**src/rtl/imem_loader_if.sv**
```systemverilog
// imem_loader_if: byte-stream and instruction-memory write-port bundle for the
// program loader.
//   byte_in/byte_valid/byte_ready : host -> loader byte stream (valid/ready)
//   mem_we/mem_addr/mem_wdata     : loader -> instruction memory write port
// Modports: master = host/memory side, slave = loader side.
interface imem_loader_if #(
  parameter int unsigned ADDR_WIDTH = 32
);
  logic [7:0]            byte_in;
  logic                  byte_valid;
  logic                  byte_ready;
  logic                  mem_we;
  logic [ADDR_WIDTH-1:0] mem_addr;
  logic [31:0]           mem_wdata;

  modport master (
    output byte_in, byte_valid,
    input  byte_ready, mem_we, mem_addr, mem_wdata
  );

  modport slave (
    input  byte_in, byte_valid,
    output byte_ready, mem_we, mem_addr, mem_wdata
  );
endinterface

```
**src/rtl/imem_loader.sv**
```systemverilog
// imem_loader: runtime program loader. Packs a little-endian byte stream into
// 32-bit words and writes them to consecutive instruction-memory word
// addresses starting at a word-aligned base.
// Ports:
//   clk, rst          : clock, synchronous active-high reset
//   start             : load request (sampled in IDLE only)
//   base_addr         : first byte address, low two bits ignored
//   num_words         : number of words to load
//   bus (slave)       : byte stream in, memory write port out
//   busy, done, err   : loading / end-of-load pulse / sticky overflow
//   checksum          : sum of written words (only with IMEM_LOADER_CHECKSUM_EN)
// Optional feature macro: IMEM_LOADER_CHECKSUM_EN
module imem_loader #(
  parameter int unsigned ADDR_WIDTH = 32,
  parameter int unsigned MEM_BYTES  = 1024,
  parameter int unsigned CNT_WIDTH  = 10
) (
  input  logic                  clk,
  input  logic                  rst,
  input  logic                  start,
  input  logic [ADDR_WIDTH-1:0] base_addr,
  input  logic [CNT_WIDTH-1:0]  num_words,
  imem_loader_if.slave          bus,
  output logic                  busy,
  output logic                  done,
  output logic                  err
`ifdef IMEM_LOADER_CHECKSUM_EN
  ,
  output logic [31:0]           checksum
`endif
);

  localparam int unsigned AW1 = ADDR_WIDTH + 1;

  typedef enum logic [1:0] {
    S_IDLE  = 2'd0,
    S_RECV  = 2'd1,
    S_WRITE = 2'd2,
    S_DONE  = 2'd3
  } state_e;

  state_e                state_q, state_d;
  logic [1:0]            idx_q, idx_d;
  logic [23:0]           word_q, word_d;
  logic [ADDR_WIDTH-1:0] addr_q, addr_d;
  logic [CNT_WIDTH-1:0]  rem_q, rem_d;
  logic                  err_q, err_d;
  logic                  byte_ready_q, byte_ready_d;
  logic                  busy_q, busy_d;
  logic                  done_q, done_d;
  logic                  mem_we_q, mem_we_d;
  logic [ADDR_WIDTH-1:0] mem_addr_q, mem_addr_d;
  logic [31:0]           mem_wdata_q, mem_wdata_d;
  logic                  ovf;
  logic                  unused_base_lsb;
`ifdef IMEM_LOADER_CHECKSUM_EN
  logic [31:0]           csum_q, csum_d;
`endif

  assign unused_base_lsb = ^base_addr[1:0];

  // Widened compare so a wrapping addr + 4 cannot slip under the bound.
  assign ovf = ({1'b0, addr_q} + AW1'(4)) > AW1'(MEM_BYTES);

  // Next-state, datapath and registered-output computation.
  always_comb begin
    state_d     = state_q;
    idx_d       = idx_q;
    word_d      = word_q;
    addr_d      = addr_q;
    rem_d       = rem_q;
    err_d       = err_q;
    mem_we_d    = 1'b0;
    mem_addr_d  = mem_addr_q;
    mem_wdata_d = mem_wdata_q;
`ifdef IMEM_LOADER_CHECKSUM_EN
    csum_d      = mem_we_q ? csum_q + mem_wdata_q : csum_q;
`endif

    case (state_q)
      S_IDLE: begin
        if (start) begin
          addr_d  = {base_addr[ADDR_WIDTH-1:2], 2'b00};
          rem_d   = num_words;
          err_d   = 1'b0;
          idx_d   = 2'd0;
`ifdef IMEM_LOADER_CHECKSUM_EN
          csum_d  = 32'd0;
`endif
          state_d = (num_words == CNT_WIDTH'(0)) ? S_DONE : S_RECV;
        end
      end
      S_RECV: begin
        if (bus.byte_valid && byte_ready_q) begin
          idx_d = idx_q + 2'd1;
          case (idx_q)
            2'd0: word_d[7:0]   = bus.byte_in;
            2'd1: word_d[15:8]  = bus.byte_in;
            2'd2: word_d[23:16] = bus.byte_in;
            default: begin
              // Last byte bypasses the assembly register straight into the
              // write data so the strobe lands in the following cycle.
              state_d = S_WRITE;
              if (!ovf) begin
                mem_we_d    = 1'b1;
                mem_addr_d  = addr_q;
                mem_wdata_d = {bus.byte_in, word_q};
              end
            end
          endcase
        end
      end
      S_WRITE: begin
        if (ovf) begin
          err_d   = 1'b1;
          state_d = S_DONE;
        end else begin
          addr_d  = addr_q + ADDR_WIDTH'(4);
          rem_d   = rem_q - CNT_WIDTH'(1);
          state_d = (rem_q == CNT_WIDTH'(1)) ? S_DONE : S_RECV;
        end
      end
      S_DONE:  state_d = S_IDLE;
      default: state_d = S_IDLE;
    endcase

    byte_ready_d = (state_d == S_RECV);
    busy_d       = (state_d == S_RECV) || (state_d == S_WRITE);
    done_d       = (state_d == S_DONE);
  end

  // State and output registers.
  always_ff @(posedge clk) begin
    if (rst) begin
      state_q      <= S_IDLE;
      idx_q        <= 2'd0;
      word_q       <= 24'd0;
      addr_q       <= '0;
      rem_q        <= '0;
      err_q        <= 1'b0;
      byte_ready_q <= 1'b0;
      busy_q       <= 1'b0;
      done_q       <= 1'b0;
      mem_we_q     <= 1'b0;
      mem_addr_q   <= '0;
      mem_wdata_q  <= 32'd0;
`ifdef IMEM_LOADER_CHECKSUM_EN
      csum_q       <= 32'd0;
`endif
    end else begin
      state_q      <= state_d;
      idx_q        <= idx_d;
      word_q       <= word_d;
      addr_q       <= addr_d;
      rem_q        <= rem_d;
      err_q        <= err_d;
      byte_ready_q <= byte_ready_d;
      busy_q       <= busy_d;
      done_q       <= done_d;
      mem_we_q     <= mem_we_d;
      mem_addr_q   <= mem_addr_d;
      mem_wdata_q  <= mem_wdata_d;
`ifdef IMEM_LOADER_CHECKSUM_EN
      csum_q       <= csum_d;
`endif
    end
  end

  assign bus.byte_ready = byte_ready_q;
  assign bus.mem_we     = mem_we_q;
  assign bus.mem_addr   = mem_addr_q;
  assign bus.mem_wdata  = mem_wdata_q;
  assign busy           = busy_q;
  assign done           = done_q;
  assign err            = err_q;
`ifdef IMEM_LOADER_CHECKSUM_EN
  assign checksum       = csum_q;
`endif

endmodule

```
**src/flat_wrapper.sv**
```systemverilog
// flat-port wrapper written by rule: the top's interface ports become plain ports
module imem_loader_flat 
#(
  parameter int unsigned ADDR_WIDTH = 32,
  parameter int unsigned MEM_BYTES  = 1024,
  parameter int unsigned CNT_WIDTH  = 10
)
  (clk, rst, start, base_addr, num_words, busy, done, err, bus_byte_in, bus_byte_valid, bus_byte_ready, bus_mem_we, bus_mem_addr, bus_mem_wdata);
  imem_loader_if #(.ADDR_WIDTH(ADDR_WIDTH)) bus_i ();
  input  logic clk;
  input  logic rst;
  input  logic start;
  input  logic [ADDR_WIDTH-1:0] base_addr;
  input  logic [CNT_WIDTH-1:0] num_words;
  output logic busy;
  output logic done;
  output logic err;
  input wire logic [$bits(bus_i.byte_in)-1:0] bus_byte_in;
  input wire logic [$bits(bus_i.byte_valid)-1:0] bus_byte_valid;
  output wire logic [$bits(bus_i.byte_ready)-1:0] bus_byte_ready;
  output wire logic [$bits(bus_i.mem_we)-1:0] bus_mem_we;
  output wire logic [$bits(bus_i.mem_addr)-1:0] bus_mem_addr;
  output wire logic [$bits(bus_i.mem_wdata)-1:0] bus_mem_wdata;
  assign bus_i.byte_in = bus_byte_in;
  assign bus_i.byte_valid = bus_byte_valid;
  assign bus_byte_ready = bus_i.byte_ready;
  assign bus_mem_we = bus_i.mem_we;
  assign bus_mem_addr = bus_i.mem_addr;
  assign bus_mem_wdata = bus_i.mem_wdata;
  imem_loader #(.ADDR_WIDTH(ADDR_WIDTH), .MEM_BYTES(MEM_BYTES), .CNT_WIDTH(CNT_WIDTH)) u_core (.clk(clk), .rst(rst), .start(start), .base_addr(base_addr), .num_words(num_words), .bus(bus_i), .busy(busy), .done(done), .err(err));
endmodule
```
**config.mk**
```make
export PLATFORM = asap7
export DESIGN_NAME = imem_loader_flat
export DESIGN_NICKNAME = d
export VERILOG_FILES = /design/src/rtl/imem_loader_if.sv /design/src/rtl/imem_loader.sv /design/src/flat_wrapper.sv
export SDC_FILE = /design/constraint.sdc
export NUM_CORES = 1
export LEC_CHECK = 0
export ABC_AREA = 1
export BUFFER_PORTS_ARGS = -buffer_cell BUFx2_ASAP7_75t_R
export CORE_MARGIN = 1.5
export CORE_UTILIZATION = 59
export CORNER = TC
export CTS_CLUSTER_SIZE = 8
export DETAILED_ROUTE_END_ITERATION = 8
export PLACE_DENSITY = 0.91
export RECOVER_POWER = 100
export SKIP_CTS_REPAIR_TIMING = 1
export SYNTH_ARGS = -nofsm -noshare
export SYNTH_HDL_FRONTEND = slang
export SYNTH_SLANG_ARGS = --single-unit
export TNS_END_PERCENT = 1
```
**constraint.sdc**
```tcl
# times in ps, capacitances in fF
create_clock -name clk -period 520 [get_ports clk]
set_input_delay 26 -clock clk [delete_from_list [all_inputs] [get_ports clk]]
set_output_delay 26 -clock clk [all_outputs]
set_load 5 [all_outputs]
```
# == After elaboration in Yosys (flattened, before gate mapping) ==
# Index checks and enable logic that the tools add are counted.
# totals
reg_bits,139
out_inout_bits,69
inputBits,54
word_cells,72
# classes
reduce_logical,16
n_eq_ne,13
addsub,4
n_mux,20
bitwise,4
n_lt_le_gt_ge,1
# ops
op,count
2-to-1 mux 32 bit,2
one-hot mux 32 bit (2 select lines),1
adder 32 x 3 -> 33 bit (second input constant),1
> comparator 33 x 11 -> 1 bit (second input constant),1
adder 32 x 3 -> 32 bit (second input constant),1
2-to-1 mux 10 bit,2
one-hot mux 10 bit (2 select lines),1
AND reduction 3 bit,6
2-to-1 mux 2 bit,8
== test 10 x 1 -> 1 bit (second input constant),1
== test 2 bit (second input constant),5
zero test 10 bit,1
subtractor 10 x 1 -> 10 bit (second input constant),1
one-hot mux 2 bit (4 select lines),1
== test 2 x 1 -> 1 bit (second input constant),3
OR reduction 6 bit,1
zero test 2 bit,2
!= test 2 x 1 -> 1 bit (second input constant),2
!= test 2 bit (second input constant),2
NOT 1 bit,4
one-hot mux 2 bit (2 select lines),1
AND reduction 4 bit,1
nonzero test 2 bit,2
2-to-1 mux 1 bit,3
5 further kinds,5

# == Longest topological paths before layout ==
# Gate-level depths: netlist of the first run.
# logic_depth
ltp_word,7
ltp_mapped,17
ltp_nobuf,15

# == Least setup slack after synthesis of the first run ==
# No wires, ideal clock.
# synth_path
kind,reg2reg
startpoint,register u_core.addr_q[6]
endpoint,"register u_core.mem_addr_q[6], in the netlist u_core.bus.mem_addr[6]"
path_slack_ps,116.3
stages_incl_launch_ff,16
t_arrival_ps,383.4
required_ps,499.7
path_cell_list,DFFHQNx1 > NOR2x2 > NAND2x1 > NOR2x2 > NAND2x2 > NOR2x1 > NOR2x1 > NOR2x1 > NAND2x1 > NOR2x1 > NAND2x1 > NOR2x1 > NAND2x2 > BUFx12f > OAI21x1 > NOR2x2
# synth_via
elab_chain_cells,4
# synth_lines
item,line,text
start: declaration,imem_loader.sv:45,"logic [ADDR_WIDTH-1:0] addr_q, addr_d;"
start signal: assignment,imem_loader.sv:154,addr_q <= addr_d;
adder 32 x 3 -> 33 bit,imem_loader.sv:63,"assign ovf = ({1'b0, addr_q} + AW1'(4)) > AW1'(MEM_BYTES);"
> comparator 33 x 11 -> 1 bit,imem_loader.sv:63,
NOT 1 bit (no source line),-,
AND reduction 4 bit (no source line),-,
end signal: assignment,imem_loader.sv:161,mem_addr_q <= mem_addr_d;
end: declaration,imem_loader.sv:52,"logic [ADDR_WIDTH-1:0] mem_addr_q, mem_addr_d;"
# Several ways; a longest one is shown, not always the timed one.
# A chain may end at the register's enable or synchronous reset.

# == Worst setup path after layout of the first run ==
# layout_path
startpoint,register u_core.state_q[0]
endpoint,register u_core.addr_q[12]
# layout_via
elab_chain_cells,3
# layout_lines
item,line,text
start: declaration,imem_loader.sv:42,"state_e state_q, state_d;"
start signal: assignment,imem_loader.sv:151,state_q <= state_d;
== test 2 bit or zero test 2 bit (tied branches),imem_loader.sv:80,case (state_q)
!= test 2 bit (no source line) or nonzero test 2 bit (tied branches),-,
AND reduction 3 bit (no source line),-,
# Several ways; a longest one is shown, not always the timed one.

==> key figures, run 1 <==
Placement
  • Dpl cell area: 130 µm²
  • Pre-CTS setup slack: 58.8 ps
  • Hpwl dp: 1.73 mm
  • Placer Congestion: 0.590
  • Count of input and output buffers: 118

Die
  • Starting density of the core: 0.596
  • # rows: 53
  • I/O Pins: between 100 and 150
  • Core Box Area: approximately 210 µm²
  • Total Die Area: between 300 and 400 µm²
  • Die W: 17.4 µm
  • Die span in y: 17.4 µm

Final layout
  • FILL cells: 910
  • Area grow syn2layout: 13.9%
  • Fin area: 140 µm²
  • ANT cells: 0
  • Fin nets: 1181
  • Layout cell share with drive strength beyond 1: 0.341

Global route
  • Total gr overflow: 0
  • Tot GR Track Use: 0.0936
  • Vias in the first global route: roughly 7.8k
  • Largest net degree at the start of global routing: 65
  • First-pass GRT wire length: ~3.7 mm

STA
  • Final period utilization: 0.948
  • Minimum clock period: 493 ps
  • Max Fclk: 2030 MHz
  • Setup_tns: 0 ps
  • Final hold violations: 0
  • Post-layout worst setup margin: 26.8 ps
  • RSZ-0062 raised after global routing: no
  • Max_slew headroom: 0.0976
  • Fin. max-slew vios: 0
  • Worst Tran Pin Value: between 200 and 300 ps
  • Count of final setup violators: 0
  • Clk_skew: 6.12 ps

Setup path
  • WP data arrival: 565 ps
  • CP Capture Type: flip-flop
  • CP Launch Type: flip-flop
  • Req. time, crit path: 592 ps
  • Critical path fanouts, max: 24
  • Critical path type: flip-flop to flip-flop

Synthesis
  • Synthesized area: 123 µm²
  • Netlist cell types: 37
  • Yosys warnings: 1
  • Syn Area/Cell: between 0.1 and 0.15 µm²
  • Sequential element share of the synthesized area: 0.320
  • Synthesis-stage register bit count: around 140
  • Gate Count Post-Synth: 991

Power and ir drop
  • Power Dens Cells: 6380 nW/µm²
  • Peak VDD IR: 3.00 mV
  • Lkg Pwr: 123 nW

Drt
  • Wirelength per Cell: approximately 2 µm
  • Routed length on M2: 874 µm
  • Post-Route WL: 2.43 mm
  • Initial DRC count: between 150 and 200
  • Drc violations: 0
  • Vias: roughly 8.5k
  • Routed Antenna Nets: 0
  • Vias per inst: slightly below 7
  • M3 WL post-DR: 1.24 mm
  • M4 Routed Length: 237 µm
  • Top layer in use: M5
  • Pre-antenna DRT Iters: 4

Flow run
  • Maximum Capacitance Violations: 0

Clock network
  • Clock slew at reported path FFs: 18 ps
  • CTS tree: built
  • CTS H-tree lvls: 4
  • TritonCTS Buffers: 17
  • Sinks on Clock Net: 135
  • Clock Root Buffer: BUFx4
  • Clock latency on the worst-skew pair: 85 ps
  • Longest Clk Path Bufs: 2

Hold path
  • Hold Path Class: input port to flip-flop

Run status
  • Status: complete, no violations
==> registers in the layout, summed over array words and instances, names as in the netlist <==
register,flops
u_core.addr_q,30
u_core.bus.byte_ready,1
u_core.bus.mem_addr,30
u_core.bus.mem_wdata,32
u_core.bus.mem_we,1
u_core.busy,1
u_core.done,1
u_core.err,1
u_core.idx_q,2
u_core.rem_q,10
u_core.state_q,2
u_core.word_q,24
==> cell families (layout without fill, tap and decap cells) <==
kind of cell,count (synthesis),in the layout,synth area share
buffers and inverters,223,371,0.109
other,1,2,0.000355
xor gates and xnor gates,16,16,0.0209
AOI/OAI and AO/OA,231,231,0.212
and+or+nand+nor,385,385,0.338
DFF,135,135,0.320
==> synthesized netlist by cell type, drive strengths merged <==
cell type | instances | area share
AOI21 | 52 | 0.049
OA211 | 26 | 0.025
OAI22 | 3 | 0.0036
AO32 | 1 | 0.00095
AND5 | 1 | 0.00095
AO21 | 41 | 0.029
NAND3 | 56 | 0.076
OA21 | 5 | 0.0041
TIELO | 1 | 0.00036
XOR2 | 15 | 0.020
BUF | 58 | 0.051
AND3 | 36 | 0.026
OA22 | 5 | 0.0059
OAI21 | 95 | 0.090
DFFHQN | 135 | 0.32
AND2 | 78 | 0.055
AND4 | 1 | 0.00083
NOR3 | 6 | 0.010
AO31 | 1 | 0.0019
NAND2 | 83 | 0.061
OR4 | 1 | 0.00083
AO22 | 2 | 0.0021
NOR2 | 119 | 0.10
OR3 | 3 | 0.0021
INV | 165 | 0.059
XNOR2 | 1 | 0.0013
OR5 | 1 | 0.00095
==> through the flow <==
step	hold slack (ps)	util	cells	total power, mW
global route	2.03	0.679	1246	0.915
global placement	54.0	0.631	1173	0.545
floorplan	32.6	-	992	0.532
CTS	-37.3	0.665	1205	0.889
detailed placement	55.1	0.631	1173	0.547
finish	4.21	0.679	1246	0.895
==> routing by layer <==
layer,global-route usage,vias to the layer above
M1,-,3408
M7,0,-
M3,0.198,524
M6,0,0
M5,0.0251,0
M4,0.0214,89
M2,0.208,4504
==> power breakdown <==
group / total (mW) / internal [mW] / switching [mW]
sequential: 0.346 / 0.330 / 0.0160
clock: 0.350 / 0.192 / 0.158
combinational: 0.199 / 0.0760 / 0.123
==> final cells by class <==
| class | instances | area, µm² | area share |
|---|---|---|---|
| inverters | 165 | 7.28 | 0.0519 |
| well taps | 106 | 3.09 | 0.0220 |
| tie cells | 2 | 0.0875 | 0.000624 |
| multi-input cells | 632 | 70.1 | 0.500 |
| flip-flops and latches | 135 | 39.4 | 0.281 |
| repair buffers | 174 | 13.2 | 0.0940 |
| clock inverters | 13 | 2.81 | 0.0201 |
| clock buffers | 19 | 4.24 | 0.0303 |
==> cell usage in the layout (no fill, tap or decap), types with 3 or more instances in the layout <==
master          n
BUFx2         160
CKINVDCx5p33    3
AO21x1         41
NAND3x2         3
NAND2x2         4
INVx8           4
OA21x2          5
NOR2x2         40
AND2x2         78
BUFx3           9
OA22x2          5
BUFx6f          5
OA211x2        26
NOR3x1          4
AND3x1         36
INVx1         162
NAND2x1        79
XOR2x2         15
NAND3x1        53
OAI21x1        95
BUFx10         16
OAI22x1         3
AOI21x1        52
OR3x1           3
NOR2x1         79
DFFHQNx1      135
==> critical path, cell delays in order (launching register included) <==
cell and delay (ps):
DFFHQNx1 67, INVx1 26, AO21x1 134, INVx2 128, BUFx6f 61, NAND3x1 32, AOI21x1 13
==> final timing paths <==
| check | from | to | slack, ps | cells past startpoint |
|---|---|---|---|---|
| min reg2reg | u_core.bus.mem_addr[23] | u_core.bus.mem_addr[23] | 60 | 2 |
| min | bus_byte_in[4] | u_core.bus.mem_wdata[28] | 4 | 5 |
| max reg2reg | u_core.state_q[0] | u_core.addr_q[12] | 27 | 6 |
| max | u_core.state_q[0] | u_core.addr_q[12] | 27 | 6 |
Power figures use the tool's default switching activity.
==> run 2, diff against run 1 <==
--- a/config.mk
+++ b/config.mk
@@ -7,11 +7,11 @@
 export LEC_CHECK = 0
 export ABC_AREA = 1
 export BUFFER_PORTS_ARGS = -buffer_cell BUFx2_ASAP7_75t_R
-export CORE_MARGIN = 1.5
 export CORE_UTILIZATION = 59
 export CORNER = TC
 export CTS_CLUSTER_SIZE = 8
 export DETAILED_ROUTE_END_ITERATION = 8
+export MAX_ROUTING_LAYER = M5
 export PLACE_DENSITY = 0.91
 export RECOVER_POWER = 100
 export SKIP_CTS_REPAIR_TIMING = 1
==> run 2 against run 1 <==
Combinational power hardly changed. Highest routed layer unchanged. Critical endpoint is now u_core.addr_q[19]. The flow now finishes with violations (hold timing). Clock power fell by 1%. Setup slack better by 3.2 ps. Sequential share of layout area barely moved. Critical path type unchanged. Register-to-register slack better by 3 ps.
==> key figures, run 2 (synthesis gave the netlist of run 1 again) <==
Run status
  • Status: finished, violations left
  • Failing checks: hold timing

Global route
  • Total gr overflow: 0
  • Largest net degree at the start of global routing: 72
  • Tot GR Track Use: 0.136
  • Vias in the first global route: a little under 8k
  • First-pass GRT wire length: between 3 and 4 mm

STA
  • Final Hold Slack: -0.344 ps
  • Final period utilization: 0.942
  • Final hold violations: 1
  • Setup_tns: 0 ps
  • Worst Tran Pin Value: about 270 ps
  • Count of final setup violators: 0
  • Max Fclk: 2040 MHz
  • Max_slew headroom: 0.156
  • Fin. max-slew vios: 0
  • Minimum clock period: 490 ps
  • RSZ-0062 raised after global routing: no
  • Clk_skew: between 9 and 10 ps

Power and ir drop
  • Power Dens Cells: about 6400 nW/µm²
  • Peak VDD IR: 2.74 mV
  • Lkg Pwr: 122 nW
  • Tot Pwr: 0.890 mW

Clock network
  • Clock Root Buffer: BUFx4
  • TritonCTS Buffers: 17
  • Sinks on Clock Net: ~140
  • Longest Clk Path Bufs: 2
  • CTS H-tree lvls: 4
  • Clock latency on the worst-skew pair: 88 ps
  • CTS tree: built
  • Clock slew at reported path FFs: 17 ps

Setup path
  • Delay-heaviest family, CP: simple AND/OR/NAND/NOR gates
  • Critical path cell sequence: NOR2x1 > NAND2x2 > NOR2x1 > NAND2x1 > NAND2x1 > NAND2x1 > NOR2x1 > NAND3x1 > NOR2x2 > AOI21x1 > BUFx3 > OAI21x1 > AOI21x1
  • CP Capture Type: flip-flop
  • CP Launch Type: flip-flop
  • Critical path fanouts, max: 25
  • Register-to-register setup slack: around 30 ps
  • Critical path type: flip-flop to flip-flop
  • Req. time, crit path: 582 ps
  • CP max stage cell: DFFHQNx1
  • CP bufs+invs: 1
  • Crit path largest cell delay: 67 ps
  • WP data arrival: around 550 ps

Die
  • Die span in y: 16.4 µm
  • # rows: 53
  • I/O Pins: 123
  • Starting density of the core: 0.599
  • Die W: 16.4 µm
  • Total Die Area: 270 µm²
  • Core Box Area: 206 µm²

Placement
  • Dpl cell area: 130 µm²
  • Placed Cells: 1170
  • Count of input and output buffers: 118
  • Hpwl dp: around 1.6 mm
  • Placer Congestion: 0.627

Drt
  • Initial DRC count: 236
  • Routed Antenna Nets: 0
  • Vias per inst: roughly 6.7
  • Drc violations: 0
  • Vias: 8335
  • Post-Route WL: 2.31 mm
  • Wirelength per Cell: 1.85 µm
  • Pre-antenna DRT Iters: 4

Final layout
  • Final Instance Count excl. Fillers: 1245
  • Max FFs per register: 32
  • Fin area: approximately 140 µm²
  • ANT cells: 0
  • Area grow syn2layout: 13.9%
  • Layout cell share with drive strength beyond 1: 0.340
  • Fin nets: 1180
  • Most frequent cells in the layout: INVx1, BUFx2, DFFHQNx1

Flow run
  • Maximum Capacitance Violations: 0

Hold path
  • Hold Path Class: input port to flip-flop
## run 2: cell types whose count changed in the layout (fill, tap and decap cells not counted), sizes merged
| cell | delta |
|---|---|
| CKINVDC | +1 |
| INV | -2 |
## run 2: where the power goes
group | leakage, nW | switching (mW) | internal, mW
combinational | 83.5 | 0.123 | 0.0753
clock | 8.54 | 0.149 | 0.197
sequential | 29.8 | 0.0159 | 0.330
## run 2: path summary, 6_finish.rpt
path                                              start  cells after the start                        to
worst max-delay path                   u_core.addr_q[2]                     13         u_core.addr_q[19]
worst min-delay path                     bus_byte_in[4]                      5  u_core.bus.mem_wdata[28]
worst max register to register         u_core.addr_q[2]                     13         u_core.addr_q[19]
worst min register to register  u_core.bus.mem_addr[13]                      2   u_core.bus.mem_addr[13]
## run 2: layout make-up
type                    instances  area (µm²)
flip-flops and latches        135        39.4
inverters                     165        7.26
fillers                       930        65.4
well taps                     106        3.09
clock buffers                  20        4.45
clock inverters                12        2.81
repair buffers                173        13.0
tie cells                       2      0.0875
multi-input cells             632        70.1
## run 2: worst min-delay path, stage by stage
cell and delay (ps):
BUFx2 15, BUFx2 19, BUFx2 19, OAI21x1 11, NOR2x1 9
## run 2: metal layers
metal | track usage | vias to the layer above | wire [µm]
M2 | 0.243 | 4371 | 862
M7 | - | - | 0
M1 | - | 3404 | -
M3 | 0.211 | 462 | 1160
M6 | - | 0 | 0
M4 | 0.0255 | 98 | 199
M5 | 0.0308 | 0 | 91
## run 2: per-stage QoR
step / worst slack, ps / hold slack (ps) / utilization
after CTS: 55.5 / -36.7 / 0.667
after global routing: 8.79 / -0.127 / 0.682
final: 29.9 / -0.344 / 0.682
after detailed placement: 59.6 / 54.9 / 0.632
after global placement: 63.5 / 54.4 / 0.632
after floorplan: 116 / 32.6 / -
